**config.mk**
```make
export PLATFORM = asap7
export DESIGN_NAME = pmem_loader
export DESIGN_NICKNAME = d
export VERILOG_FILES = /design/src/rtl/pmem_loader_pkg.sv /design/src/rtl/pmem_loader.sv
export SDC_FILE = /design/constraint.sdc
export NUM_CORES = 1
export LEC_CHECK = 0
export ABC_AREA = 0
export BUFFER_PORTS_ARGS = -buffer_cell BUFx2_ASAP7_75t_R
export CAP_MARGIN = 20
export CELL_PAD_IN_SITES_DETAIL_PLACEMENT = 1
export CELL_PAD_IN_SITES_GLOBAL_PLACEMENT = 2
export CORE_AREA = 1 1 10.5 8.9
export CORNER = BC
export CTS_BUF_LIST = BUFx16f_ASAP7_75t_R
export DETAILED_ROUTE_END_ITERATION = 8
export DIE_AREA = 0 0 11.5 9.9
export PLACE_DENSITY = 0.93
export SLEW_MARGIN = 20
export SYNTH_ARGS = -nofsm -noshare
export SYNTH_HDL_FRONTEND = slang
export SYNTH_SLANG_ARGS = --single-unit
```
**constraint.sdc**
```tcl
# times in ps, capacitances in fF
create_clock -name clk -period 479 [get_ports clk]
set_input_delay 0 -clock clk [delete_from_list [all_inputs] [get_ports clk]]
set_output_delay 0 -clock clk [all_outputs]
set_load 1 [all_outputs]
```
**src/rtl/pmem_loader_pkg.sv**
```systemverilog
// Shared constants for the program-memory loader: FSM encodings, default sync marker
// and the maximum word count helper.
package pmem_loader_pkg;

  localparam logic [7:0] SYNC_BYTE_DEFAULT = 8'hA5;
  localparam int         ADDR_W_DEFAULT    = 4;
  localparam int         MAX_COUNT_DEFAULT = 1 << ADDR_W_DEFAULT;

  localparam logic [2:0] ST_IDLE  = 3'd0;
  localparam logic [2:0] ST_COUNT = 3'd1;
  localparam logic [2:0] ST_HI    = 3'd2;
  localparam logic [2:0] ST_LO    = 3'd3;
  localparam logic [2:0] ST_CSUM  = 3'd4;
  localparam logic [2:0] ST_DONE  = 3'd5;
  localparam logic [2:0] ST_ERR   = 3'd6;

  function automatic int max_count(input int addr_w);
    return 1 << addr_w;
  endfunction

endpackage

```
**src/rtl/pmem_loader.sv**
```systemverilog
// Framed byte-stream writer for the microcontroller program memory; holds the core in reset
// until a frame loads cleanly. Define PMEM_LOADER_CSUM_EN to require a trailing XOR checksum.
module pmem_loader
  import pmem_loader_pkg::*;
#(
  parameter int         ADDR_W    = 4,
  parameter int         INSTR_W   = 12,
  parameter logic [7:0] SYNC_BYTE = SYNC_BYTE_DEFAULT
) (
  input  logic               clk,
  input  logic               reset,
  input  logic               reload,
  input  logic               in_valid,
  input  logic [7:0]         in_data,
  output logic               in_ready,
  output logic               pm_we,
  output logic [ADDR_W-1:0]  pm_waddr,
  output logic [INSTR_W-1:0] pm_wdata,
  output logic               core_reset,
  output logic               done,
  output logic               err
);

  localparam int         MaxCount   = max_count(ADDR_W);
  // Bits of the hi byte that do not fit in the instruction word must be zero.
  localparam logic [15:0] HiMaskWide = 16'h00FF << (INSTR_W - 8);
  localparam logic [7:0]  HiMask     = HiMaskWide[7:0];

  logic [2:0]      state;
  logic            armed;
  logic [ADDR_W:0] n_q;
  logic [ADDR_W:0] wcnt;
  logic [7:0]      hi_q;
  logic            accept;
  logic            count_ok;
  logic            hi_ok;
  logic            last_word;
`ifdef PMEM_LOADER_CSUM_EN
  logic [7:0]      csum_q;
`endif

  assign accept     = in_valid && in_ready;
  assign count_ok   = (in_data != 8'd0) && (int'(in_data) <= MaxCount);
  assign hi_ok      = (in_data & HiMask) == 8'd0;
  assign last_word  = (wcnt + 1'b1) == n_q;

  assign in_ready   = armed && (state != ST_DONE);
  assign done       = (state == ST_DONE);
  assign err        = (state == ST_ERR);
  assign core_reset = (state != ST_DONE);

  always_ff @(posedge clk or posedge reset) begin
    if (reset) begin
      state    <= ST_IDLE;
      armed    <= 1'b0;
      n_q      <= '0;
      wcnt     <= '0;
      hi_q     <= '0;
      pm_we    <= 1'b0;
      pm_waddr <= '0;
      pm_wdata <= '0;
`ifdef PMEM_LOADER_CSUM_EN
      csum_q   <= '0;
`endif
    end else begin
      armed <= 1'b1;
      pm_we <= 1'b0;
      // reload wins over a byte arriving in the same cycle; that byte is dropped.
      if (reload && (state == ST_DONE || state == ST_ERR)) begin
        state <= ST_IDLE;
      end else if (accept) begin
        case (state)
          ST_IDLE: begin
            if (in_data == SYNC_BYTE) state <= ST_COUNT;
          end
          ST_COUNT: begin
            if (count_ok) begin
              n_q   <= (ADDR_W+1)'(in_data);
              wcnt  <= '0;
              state <= ST_HI;
`ifdef PMEM_LOADER_CSUM_EN
              csum_q <= in_data;
`endif
            end else begin
              state <= ST_ERR;
            end
          end
          ST_HI: begin
            if (hi_ok) begin
              hi_q  <= in_data;
              state <= ST_LO;
`ifdef PMEM_LOADER_CSUM_EN
              csum_q <= csum_q ^ in_data;
`endif
            end else begin
              state <= ST_ERR;
            end
          end
          ST_LO: begin
            pm_we    <= 1'b1;
            pm_waddr <= wcnt[ADDR_W-1:0];
            pm_wdata <= INSTR_W'({hi_q, in_data});
            wcnt     <= wcnt + 1'b1;
`ifdef PMEM_LOADER_CSUM_EN
            csum_q   <= csum_q ^ in_data;
            state    <= last_word ? ST_CSUM : ST_HI;
`else
            state    <= last_word ? ST_DONE : ST_HI;
`endif
          end
`ifdef PMEM_LOADER_CSUM_EN
          ST_CSUM: begin
            state <= (in_data == csum_q) ? ST_DONE : ST_ERR;
          end
`endif
          ST_ERR: begin
            if (in_data == SYNC_BYTE) state <= ST_COUNT;
          end
          default: state <= ST_IDLE;
        endcase
      end
    end
  end

endmodule

```
==> results of run 1 <==
## layer usage
layer,GRT usage (%),vias to the layer above
M7,0,-
M6,0,0
M5,2.20,0
M4,2.01,24
M3,12.6,103
M2,15.2,1160
M1,-,781
## worst min-delay path: stages
cell	delay (ps)
BUFx2	10
BUFx2	15
OA21x2	17
## sequential cells by signal, indices dropped and copies added (netlist names)
register and cells:
armed 1, hi_q 4, wcnt 5, pm_we 1
state 3, pm_waddr 4, n_q 5, pm_wdata 12
## layout make-up
type                            count  area share (%)
Clock buffer                        5            4.38
Sequential cell                    35            36.2
Tie cell                           36            4.30
Clock inverter                      2           0.319
Inverter                           30            3.90
Timing Repair Buffer               46            9.56
Tap cell                           56            4.46
Multi-Input combinational cell    124            36.8
## synth_stat cells, types with 3 or more instances
master / count
DFFASRHQNx1: 35
OA21x2: 30
INVx1: 27
NAND2x1: 19
AO21x1: 17
OR3x1: 6
AND2x2: 5
XNOR2x2: 5
BUFx2: 4
NOR2x1: 4
OAI21x1: 3
OR4x1: 3
OR4x2: 3
OR5x1: 3
XNOR2x1: 3
## power by group through the flow
stage / registers [uW] / clock network, uW / logic [uW]
after floorplan: 173 / 0 / 203
after global placement: 194 / 0 / 210
after detailed placement: 194 / 0 / 212
after CTS: 193 / 144 / 215
after global routing: 195 / 147 / 226
final: 193 / 143 / 214
## cells by family after synthesis
family | after synthesis
compound gates | 60
simple gates | 55
other cells | 1
buf+inv | 42
flops | 35
xor+xnor | 9
## stage by stage
| stage | std cells | cell area [sq um] | hold slack [ps] | setup WS (ps) | total power, uW |
|---|---|---|---|---|---|
| after floorplan | 237 | 31.1 | 4.88 | 292 | 376 |
| after global placement | 313 | 33.7 | 21.4 | 250 | 404 |
| after detailed placement | 313 | 33.7 | 21.1 | 248 | 407 |
| after CTS | 329 | 36.1 | 0.209 | 246 | 552 |
| after global routing | 334 | 36.6 | 0.336 | 236 | 568 |
| final | 334 | 36.6 | 0.0179 | 244 | 550 |
## path summary, 6_finish.rpt
path / from / end / slack [ps]
min: in_data[5] / pm_wdata[5]$_DFFE_PP0P_ / 0.02
max: state[2]$_DFFE_PP0P_ / pm_wdata[9]$_DFFE_PP0P_ / 244
min in group asynchronous: reset / pm_wdata[8]$_DFFE_PP0P_ / 7
max in group asynchronous: reset / hi_q[2]$_DFFE_PP0P_ / 424
min reg2reg: hi_q[2]$_DFFE_PP0P_ / pm_wdata[10]$_DFFE_PP0P_ / 48
max reg2reg: state[2]$_DFFE_PP0P_ / pm_wdata[9]$_DFFE_PP0P_ / 244
## what timing repair did
action | in CTS | in global routing
hold buffers | 9 | 3
gates resized for setup | 0 | 0
endpoints found under the hold margin | 19 | 9
endpoints found under the setup margin | 0 | 0
==> results.py, run 1 <==
metrics = {
    "layout": {
        "register_area_sq_um": 13.3,
        "nets": 290,
        "num-fill-cells": 490,
        "area_growth_pct": 23.7,
        "layout_common_cells": "BUFx2, TIEHIx1, DFFASRHQNx1",
        "antenna_cells": 0,
        "drive_above_1_share_pct": 39.9,
        "multiInputGateArea_sq_um": 13.5,
        "final_common_cell": "BUFx2",
        "final_util_pct": 51.2,
    },
    "sta": {
        "post-route-min-period_ps": 235,
        "period_share_pct": 49.1,
        "max_freq_mhz": 4250,
        "max-slew-margin-rel_pct": 73.7,
        "setup_viol": 0,
        "fin_worst_skew_ps": 1.81,
        "final-hold-violation-count": 0,
        "setup_tns_ps": 0,
        "tightest_slew_ps": 84.1,
        "grt_setup_unrepaired": "no",
        "slew_violations": 0,
    },
    "floorplanning": {
        "initial_core_util_pct": 41.4,
        "rows": 28,
        "die_area_sq_um": 114,
        "dieHeight_um": 9.90,
        "ios": 33,
        "fp.dieW_um": 11.5,
        "core_sq_um": 71.4,
    },
    "worst_hold_path": {
        "hold_path_class": "input port to flop",
        "hold_depth": 3,
    },
    "synth": {
        "synth_xor_area_share_pct": 5.02,
        "synth_compound_area_share_pct": 22.0,
        "yosys.area_share.simple_pct": 18.5,
        "syn_avg_cell_area_sq_um": 0.147,
        "synth_ff_type": "DFFASRHQNx1",
        "async_flop_share_pct": 100,
        "synth_cells": 202,
        "synth-warning-count": 1,
        "synth-seq-area-share_pct": 44.8,
        "syn_area_sq_um": 29.6,
        "synthAdderAreaFrac_pct": 0,
        "synth_comb_area_leader": "compound AO/OA/AOI/OAI gates",
        "yosysTopAreaCell": "DFFASRHQNx1",
        "synth_top_area_share_pct": 44.8,
        "yosys-top-cells-area": "DFFASRHQNx1, OA21x2, NAND2x1",
        "yosys.cell_types.count": 42,
        "synth-seq-cells": 35,
    },
    "route": {
        "wl_m3_um": 273,
        "wire_per_inst_um": 1.73,
        "route.m4.wl_um": 43,
        "drt_pass1_iterations": 4,
        "ant_nets": 0,
        "top_layer": "M5",
        "wl_m2_um": 242,
        "viasPerCell": 6.19,
        "wirelength_um": 579,
        "routed-via-count": 2068,
        "drc": 0,
        "first_iter_violations": 47,
    },
    "critical_path": {
        "path_max_fanout": 16,
        "ff2ff_path_depth": 5,
        "start_kind": "flop",
        "worstPathCellList": "AND3x4, NAND2x2, INVx2, NAND2x1, OA21x2",
        "endpoint_kind": "flop",
        "worstPathArrival_ps": 253,
        "path_buf_inv": 1,
        "path_depth": 5,
        "slowest_delay_ps": 74,
        "path_class": "flop to flop",
        "cp.required_ps": 497,
        "cp_slowest_cell": "DFFASRHQNx1",
        "crit_family": "simple AND/OR/NAND/NOR gates",
    },
    "power": {
        "powerDensity_mw_per_mm2": 15000,
        "vdd_drop_max_v": 0.00327,
        "p_sw_share_pct": 32.2,
        "seqPwrFrac_pct": 35.0,
        "power.internal_uw": 373,
        "p_leak_uw": 0.0189,
        "combPwrFrac_pct": 39.0,
        "clkPwrFrac_pct": 26.0,
        "switchingPower_uw": 177,
    },
    "placed_design": {
        "place.port_buffers": 32,
        "gp_congestion": 0.539,
        "hpwl_um": 423,
    },
    "clock_tree": {
        "clkLatencyLatePin_ps": 31,
        "cts_tree": "done",
        "cts_max_level": 2,
        "root_buffer": "BUFx16f",
        "clkSlewWorstSetupHoldPaths_ps": 8,
        "cts_setup_buffers": 0,
        "ctsLongestPathBuffers": 2,
        "cts_made_buffers": 5,
        "clock-sinks": 35,
    },
    "status": {
        "status": "finished clean",
    },
    "grt": {
        "grt_usage_pct": 6.55,
        "grt_pass1_wl_um": 970,
        "overflow": 0,
        "grt_pass1_vias": 2036,
        "grt_max_degree": 36,
    },
    "run": {
        "max_cap_viol_count": 0,
    },
}
Power figures use the tool's default switching activity.
==> run 2: changes to the inputs <==
- ABC_AREA: 0 -> 1
- CORE_AREA: 1 1 10.5 8.9 -> 1 1 11.5 9.7
- DIE_AREA: 0 0 11.5 9.9 -> 0 0 12.5 10.7
- PLACE_DENSITY: 0.93 -> 0.88
- clock period: 479 -> 240 ps (I/O delays scaled with it)
==> run 2 against run 1 <==
Non-clock buffer count grew 8. Synthesized area up 11%. Cell area grew 12%. Via count grew 11%. Clock-buffer cell count is the same. Worst setup slack worse by 220 ps. Sequential power rose by 96%. Synthesized cell count increased by 24%. Utilization decreased by 4.3 points. Critical path depth up 3. Power up 110%. Global-route usage decreased by 0.42 points.
==> results.py, run 2 <==
metrics = {
    "status": {
        "status": "finished clean",
    },
    "sta": {
        "max_freq_mhz": 4560,
        "timing.hold.ws_ps": 1.49,
        "grt_setup_unrepaired": "no",
        "fin_worst_skew_ps": 1.83,
        "final-hold-violation-count": 0,
        "max-slew-margin-rel_pct": 72.2,
        "setup_viol": 0,
        "setup_tns_ps": 0,
        "period_share_pct": 91.5,
        "slew_violations": 0,
        "post-route-min-period_ps": 219,
        "tightest_slew_ps": 88.9,
    },
    "critical_path": {
        "rr_startpoint": "state[2]$_DFFE_PP0P_",
        "ff2ff_setup_slack_ps": 21,
        "path_max_fanout": 8,
        "start_kind": "flop",
        "worstPathCellList": "INVx1, NOR2x1, INVx1, AOI21x1, INVx1, NAND2x2, NAND2x1, NAND2x1",
        "worstPathArrival_ps": 236,
        "endpoint_kind": "flop",
        "ff2ff_path_depth": 8,
        "cp.required_ps": 256,
        "r2r_end": "wcnt[0]$_DFFE_PP0P_",
        "path_class": "flop to flop",
        "slowest_delay_ps": 66,
        "cp_slowest_cell": "DFFASRHQNx1",
        "path_buf_inv": 3,
        "crit_family": "flip-flops",
        "cp_common_cell": "INVx1",
    },
    "synth": {
        "yosys-top-cells-area": "DFFASRHQNx1, NAND2x1, NOR2x1",
        "yosysMostFrequentCell": "INVx1",
        "synth-seq-area-share_pct": 40.5,
        "synth_top_area_share_pct": 40.5,
        "yosysTopAreaCell": "DFFASRHQNx1",
        "synth_cells": 250,
        "synthTopCellsByCount": "INVx1, DFFASRHQNx1, NAND2x1, NOR2x1, AOI21x1",
        "async_flop_share_pct": 100,
        "syn_avg_cell_area_sq_um": 0.131,
        "synth-warning-count": 1,
        "syn_area_sq_um": 32.8,
        "synth-seq-cells": 35,
        "synth_ff_type": "DFFASRHQNx1",
        "yosys.cell_types.count": 31,
    },
    "grt": {
        "grt_pass1_vias": 2280,
        "grt_usage_pct": 6.13,
        "grt_max_degree": 36,
        "overflow": 0,
        "grt_pass1_wl_um": 1040,
    },
    "route": {
        "routed-via-count": 2297,
        "drt_pass1_iterations": 2,
        "ant_nets": 0,
        "wl_m3_um": 294,
        "drc": 0,
        "viasPerCell": 5.76,
        "wire_per_inst_um": 1.58,
        "wirelength_um": 631,
        "wl_m2_um": 272,
        "route.m4.wl_um": 42,
        "first_iter_violations": 45,
    },
    "layout": {
        "reg_top3": "pm_wdata: 12 flops, n_q: 5 flops, wcnt: 5 flops",
        "nets": 348,
        "antenna_cells": 0,
        "final_common_cell": "INVx1",
        "area_growth_pct": 25.0,
        "largest_register_ffs": 12,
        "layout_common_cells": "INVx1, BUFx2, TIEHIx1",
        "regMostFlops": "pm_wdata",
        "final_util_pct": 47.0,
        "drive_above_1_share_pct": 29.1,
    },
    "clock_tree": {
        "ctsLongestPathBuffers": 2,
        "clock-sinks": 35,
        "ctsResizeCount": 0,
        "clkLatencyLatePin_ps": 31,
        "cts_tree": "done",
        "cts_max_level": 2,
        "root_buffer": "BUFx16f",
        "cts_made_buffers": 5,
        "clkSlewWorstSetupHoldPaths_ps": 8,
    },
    "worst_hold_path": {
        "hold_path_class": "input port to flop",
        "whs_endpoint": "hi_q[0]$_DFFE_PP0P_",
        "hold_depth": 3,
        "min-delay-start": "in_data[0]",
    },
    "floorplanning": {
        "core_sq_um": 87.2,
        "die_area_sq_um": 134,
        "fp.dieW_um": 12.5,
        "rows": 31,
        "ios": 33,
        "initial_core_util_pct": 37.6,
        "dieHeight_um": 10.7,
    },
    "placed_design": {
        "place.port_buffers": 32,
        "hpwl_um": 490,
        "gp_congestion": 0.525,
    },
    "power": {
        "power_uw": 1180,
        "powerDensity_mw_per_mm2": 28800,
        "p_leak_uw": 0.0212,
        "vdd_drop_max_v": 0.00902,
    },
    "run": {
        "max_cap_viol_count": 0,
    },
}
[run 2: logic make-up after synthesis]
| logic type | synth area share (%) |
|---|---|
| AO/OA/AOI/OAI | 18.6 |
| flip-flops | 40.5 |
| XOR/XNOR | 2.45 |
| buffers and inverters | 10.3 |
| other | 0.133 |
| AND/OR/NAND/NOR | 28.0 |
[run 2: timing repair]
| item | 4_1_cts | 5_1_grt |
|---|---|---|
| endpoints found under the hold margin | 46 | 0 |
| setup buffers | 0 | 0 |
| hold buffers | 12 | 0 |
[run 2: worst max path at each step]
stage,endpoint,depth (start not counted),start
2_1_floorplan,n_q[0]$_DFFE_PP0P_,8,state[0]$_DFFE_PP0P_
3_3_place_gp,wcnt[4]$_DFFE_PP0P_,8,state[2]$_DFFE_PP0P_
3_5_place_dp,pm_wdata[11]$_DFFE_PP0P_,7,state[1]$_DFFE_PP0P_
4_1_cts,wcnt[0]$_DFFE_PP0P_,8,state[2]$_DFFE_PP0P_
5_1_grt,pm_wdata[10]$_DFFE_PP0P_,7,state[1]$_DFFE_PP0P_
6_report,wcnt[0]$_DFFE_PP0P_,8,state[2]$_DFFE_PP0P_
[run 2: final cells by class]
cell class	count	area [sq um]
Clock buffer	5	1.60
Clock inverter	3	0.160
Fill cell	592	46.2
Inverter	51	2.29
Multi-Input combinational cell	153	16.1
Sequential cell	35	13.3
Tap cell	62	1.81
Tie cell	36	1.57
Timing Repair Buffer	54	4.20
[run 2: power breakdown]
| group | switching, uW | internal, uW | leakage (uW) |
|---|---|---|---|
| registers | 67.0 | 311 | 0.00398 |
| clock network | 97.6 | 193 | 0.00171 |
| logic | 270 | 242 | 0.0155 |
[run 2: per-layer routing]
metal / part of all wire [%] / track usage [%]
M7: 0 / 0
M6: 0 / 0
M5: 3.2 / 1.97
M4: 6.7 / 1.96
M3: 47 / 11.8
M2: 43 / 14.2
[run 2: worst reg2reg max path, delay by kind of cell (launching register included)]
kind,cells,stage delay [ps]
buffers and inverters,3,58
AND/OR/NAND/NOR,4,63
flip-flops,1,66
AO/OA/AOI/OAI,1,19
[run 2: metrics by stage]
stage	setup WS, ps	area (sq um)	cells
after CTS	20.2	41.0	399
after detailed placement	22.8	38.3	379
after global placement	24.2	38.3	379
after global routing	12.1	41.0	399
final	20.5	41.0	399
after floorplan	41.8	34.3	285
==> run 3: changes to the inputs <==
- CELL_PAD_IN_SITES_DETAIL_PLACEMENT: 1 -> unset
- CELL_PAD_IN_SITES_GLOBAL_PLACEMENT: 2 -> unset
- CORE_AREA: 1 1 11.5 9.7 -> 1 1 9.6 8.1
- DIE_AREA: 0 0 12.5 10.7 -> 0 0 10.6 9.1
- PLACE_DENSITY: 0.88 -> 0.87
- SLEW_MARGIN: 20 -> 10
==> run 3 against run 2 <==
The flow now finishes with violations (negative hold slack). Via count is 0.83% higher. Sequential cell count unchanged. Die area down 28%. Combinational power about the same. Sequential power barely moved. Worst hold slack worse by 1.6 ps. Largest power group unchanged.
==> results.py, run 3 (synthesis gave the netlist of run 2 again) <==
metrics = {
    "floorplanning": {
        "die_area_sq_um": 96.5,
        "fp.dieW_um": 10.6,
        "rows": 26,
        "ios": 33,
        "initial_core_util_pct": 54.7,
        "dieHeight_um": 9.10,
        "core_sq_um": 59.9,
    },
    "sta": {
        "setup_viol": 0,
        "fin_worst_skew_ps": 2.42,
        "post-route-min-period_ps": 220,
        "timing.hold.ws_ps": -0.128,
        "final-hold-violation-count": 2,
        "max-slew-margin-rel_pct": 59.6,
        "setup_tns_ps": 0,
        "grt_setup_unrepaired": "no",
        "max_freq_mhz": 4540,
        "slew_violations": 0,
        "period_share_pct": 91.7,
        "tightest_slew_ps": 129,
    },
    "grt": {
        "top_usage_layer": "M2",
        "use_m3_pct": 17.0,
        "grt_max_degree": 21,
        "grt_use_m2_pct": 18.1,
        "overflow": 0,
        "grt_pass1_wl_um": 1020,
        "grt_usage_pct": 8.35,
        "grt_pass1_vias": 2254,
        "grt_use_m4_pct": 2.99,
    },
    "layout": {
        "final_common_cell": "INVx1",
        "fin_area_sq_um": 40.7,
        "regMostFlops": "pm_wdata",
        "num-fill-cells": 280,
        "drive_above_1_share_pct": 29.2,
        "reg_top3": "pm_wdata: 12 flops, n_q: 5 flops, wcnt: 5 flops",
        "layout_common_cells": "INVx1, BUFx2, TIEHIx1",
        "area_growth_pct": 24.3,
        "antenna_cells": 0,
        "final_util_pct": 68.0,
        "nets": 347,
        "largest_register_ffs": 12,
    },
    "run": {
        "max_cap_viol_count": 0,
    },
    "critical_path": {
        "crit_family": "flip-flops",
        "start_kind": "flop",
        "cp_common_cell": "INVx1",
        "path_max_fanout": 8,
        "cp_slowest_cell": "DFFASRHQNx1",
        "slowest_delay_ps": 65,
        "worstPathArrival_ps": 236,
        "worstPathCellList": "INVx1, NOR2x1, INVx1, AOI21x1, INVx1, NAND2x2, NAND2x1, NAND2x1",
        "cp.required_ps": 256,
        "path_buf_inv": 3,
        "path_class": "flop to flop",
        "endpoint_kind": "flop",
    },
    "worst_hold_path": {
        "hold_path_class": "input port to asynchronous set/reset pin",
    },
    "status": {
        "status": "complete, but fails checks",
        "violations": "negative hold slack",
    },
    "placed_design": {
        "place.port_buffers": 32,
        "hpwl_um": 458,
        "placed_area_sq_um": 38.0,
        "gp_congestion": 0.551,
    },
    "clock_tree": {
        "cts_tree": "done",
        "ctsLongestPathBuffers": 2,
        "clock-sinks": 35,
        "root_buffer": "BUFx16f",
        "cts_made_buffers": 5,
        "clkSlewWorstSetupHoldPaths_ps": 9,
        "clkLatencyLatePin_ps": 32,
        "cts_setup_buffers": 0,
        "cts_max_level": 2,
    },
    "power": {
        "p_leak_uw": 0.0213,
        "powerDensity_mw_per_mm2": 29400,
        "power_uw": 1200,
        "vdd_drop_max_v": 0.00817,
    },
    "route": {
        "wire_per_inst_um": 1.53,
        "ant_nets": 0,
        "first_iter_violations": 60,
        "routed-via-count": 2316,
        "drc": 0,
        "viasPerCell": 5.97,
        "drt_pass1_iterations": 4,
        "wirelength_um": 595,
    },
}
## run 3: cell count changes in the layout (fill, tap and decap cells not counted)
cell	delta
INVx4	+1
INVx5	+2
BUFx3	-1
INVx1	-1
INVx2	-2
## run 3: layout make-up
| type | count | area, sq um | share of cell area [%] |
|---|---|---|---|
| Multi-Input combinational cell | 153 | 16.1 | 39.5 |
| Sequential cell | 35 | 13.3 | 32.6 |
| Timing Repair Buffer | 53 | 4.11 | 10.1 |
| Inverter | 51 | 2.29 | 5.62 |
| Clock buffer | 5 | 1.60 | 3.94 |
| Tie cell | 36 | 1.57 | 3.87 |
| Tap cell | 52 | 1.52 | 3.72 |
| Clock inverter | 3 | 0.292 | 0.716 |
## run 3: worst register-to-register path: cells and delay by family (launching register included)
family	cells	stage delay [ps]
compound gates	1	18
buf+inv	3	57
flops	1	65
simple gates	4	65
## run 3: metrics by stage
| stage | worst slack [ps] | hold WS [ps] | cells |
|---|---|---|---|
| global route | 11.1 | 0.266 | 388 |
| detailed placement | 24.3 | 19.2 | 368 |
| CTS | 22.1 | 0.145 | 387 |
| global placement | 26.6 | 18.3 | 368 |
| floorplan | 41.8 | 0.890 | 285 |
| finish | 19.9 | -0.128 | 388 |
## run 3: worst paths after layout
path / startpoint / depth (start not counted) / slack, ps / endpoint
worst max-delay path: state[2]$_DFFE_PP0P_ / 8 / 20 / wcnt[0]$_DFFE_PP0P_
worst min-delay path: reset / 2 / -0.1 / pm_wdata[1]$_DFFE_PP0P_
worst max register to register: state[2]$_DFFE_PP0P_ / 8 / 20 / wcnt[0]$_DFFE_PP0P_
worst min register to register: pm_wdata[8]$_DFFE_PP0P_ / 2 / 48 / pm_wdata[8]$_DFFE_PP0P_
max in group asynchronous: reset / 3 / 175 / pm_wdata[0]$_DFFE_PP0P_
min in group clk: in_data[3] / 4 / 0 / n_q[3]$_DFFE_PP0P_
## run 3: repair_timing
action                    in CTS  in global routing
resized for setup              0                  0
hold endpoints to repair      17                  1
hold buffers                  11                  1
## run 3: report_power, final
group / switching (uW) / internal, uW
sequential: 68.0 / 311
combinational: 269 / 241
clock: 111 / 199
## run 3: routing by layer
| metal | up-vias | wire (um) |
|---|---|---|
| M4 | 25 | 71 |
| M6 | 0 | 0 |
| M3 | 153 | 289 |
| M2 | 1236 | 213 |
| M1 | 902 | - |
| M5 | 0 | 21 |
| M7 | - | 0 |
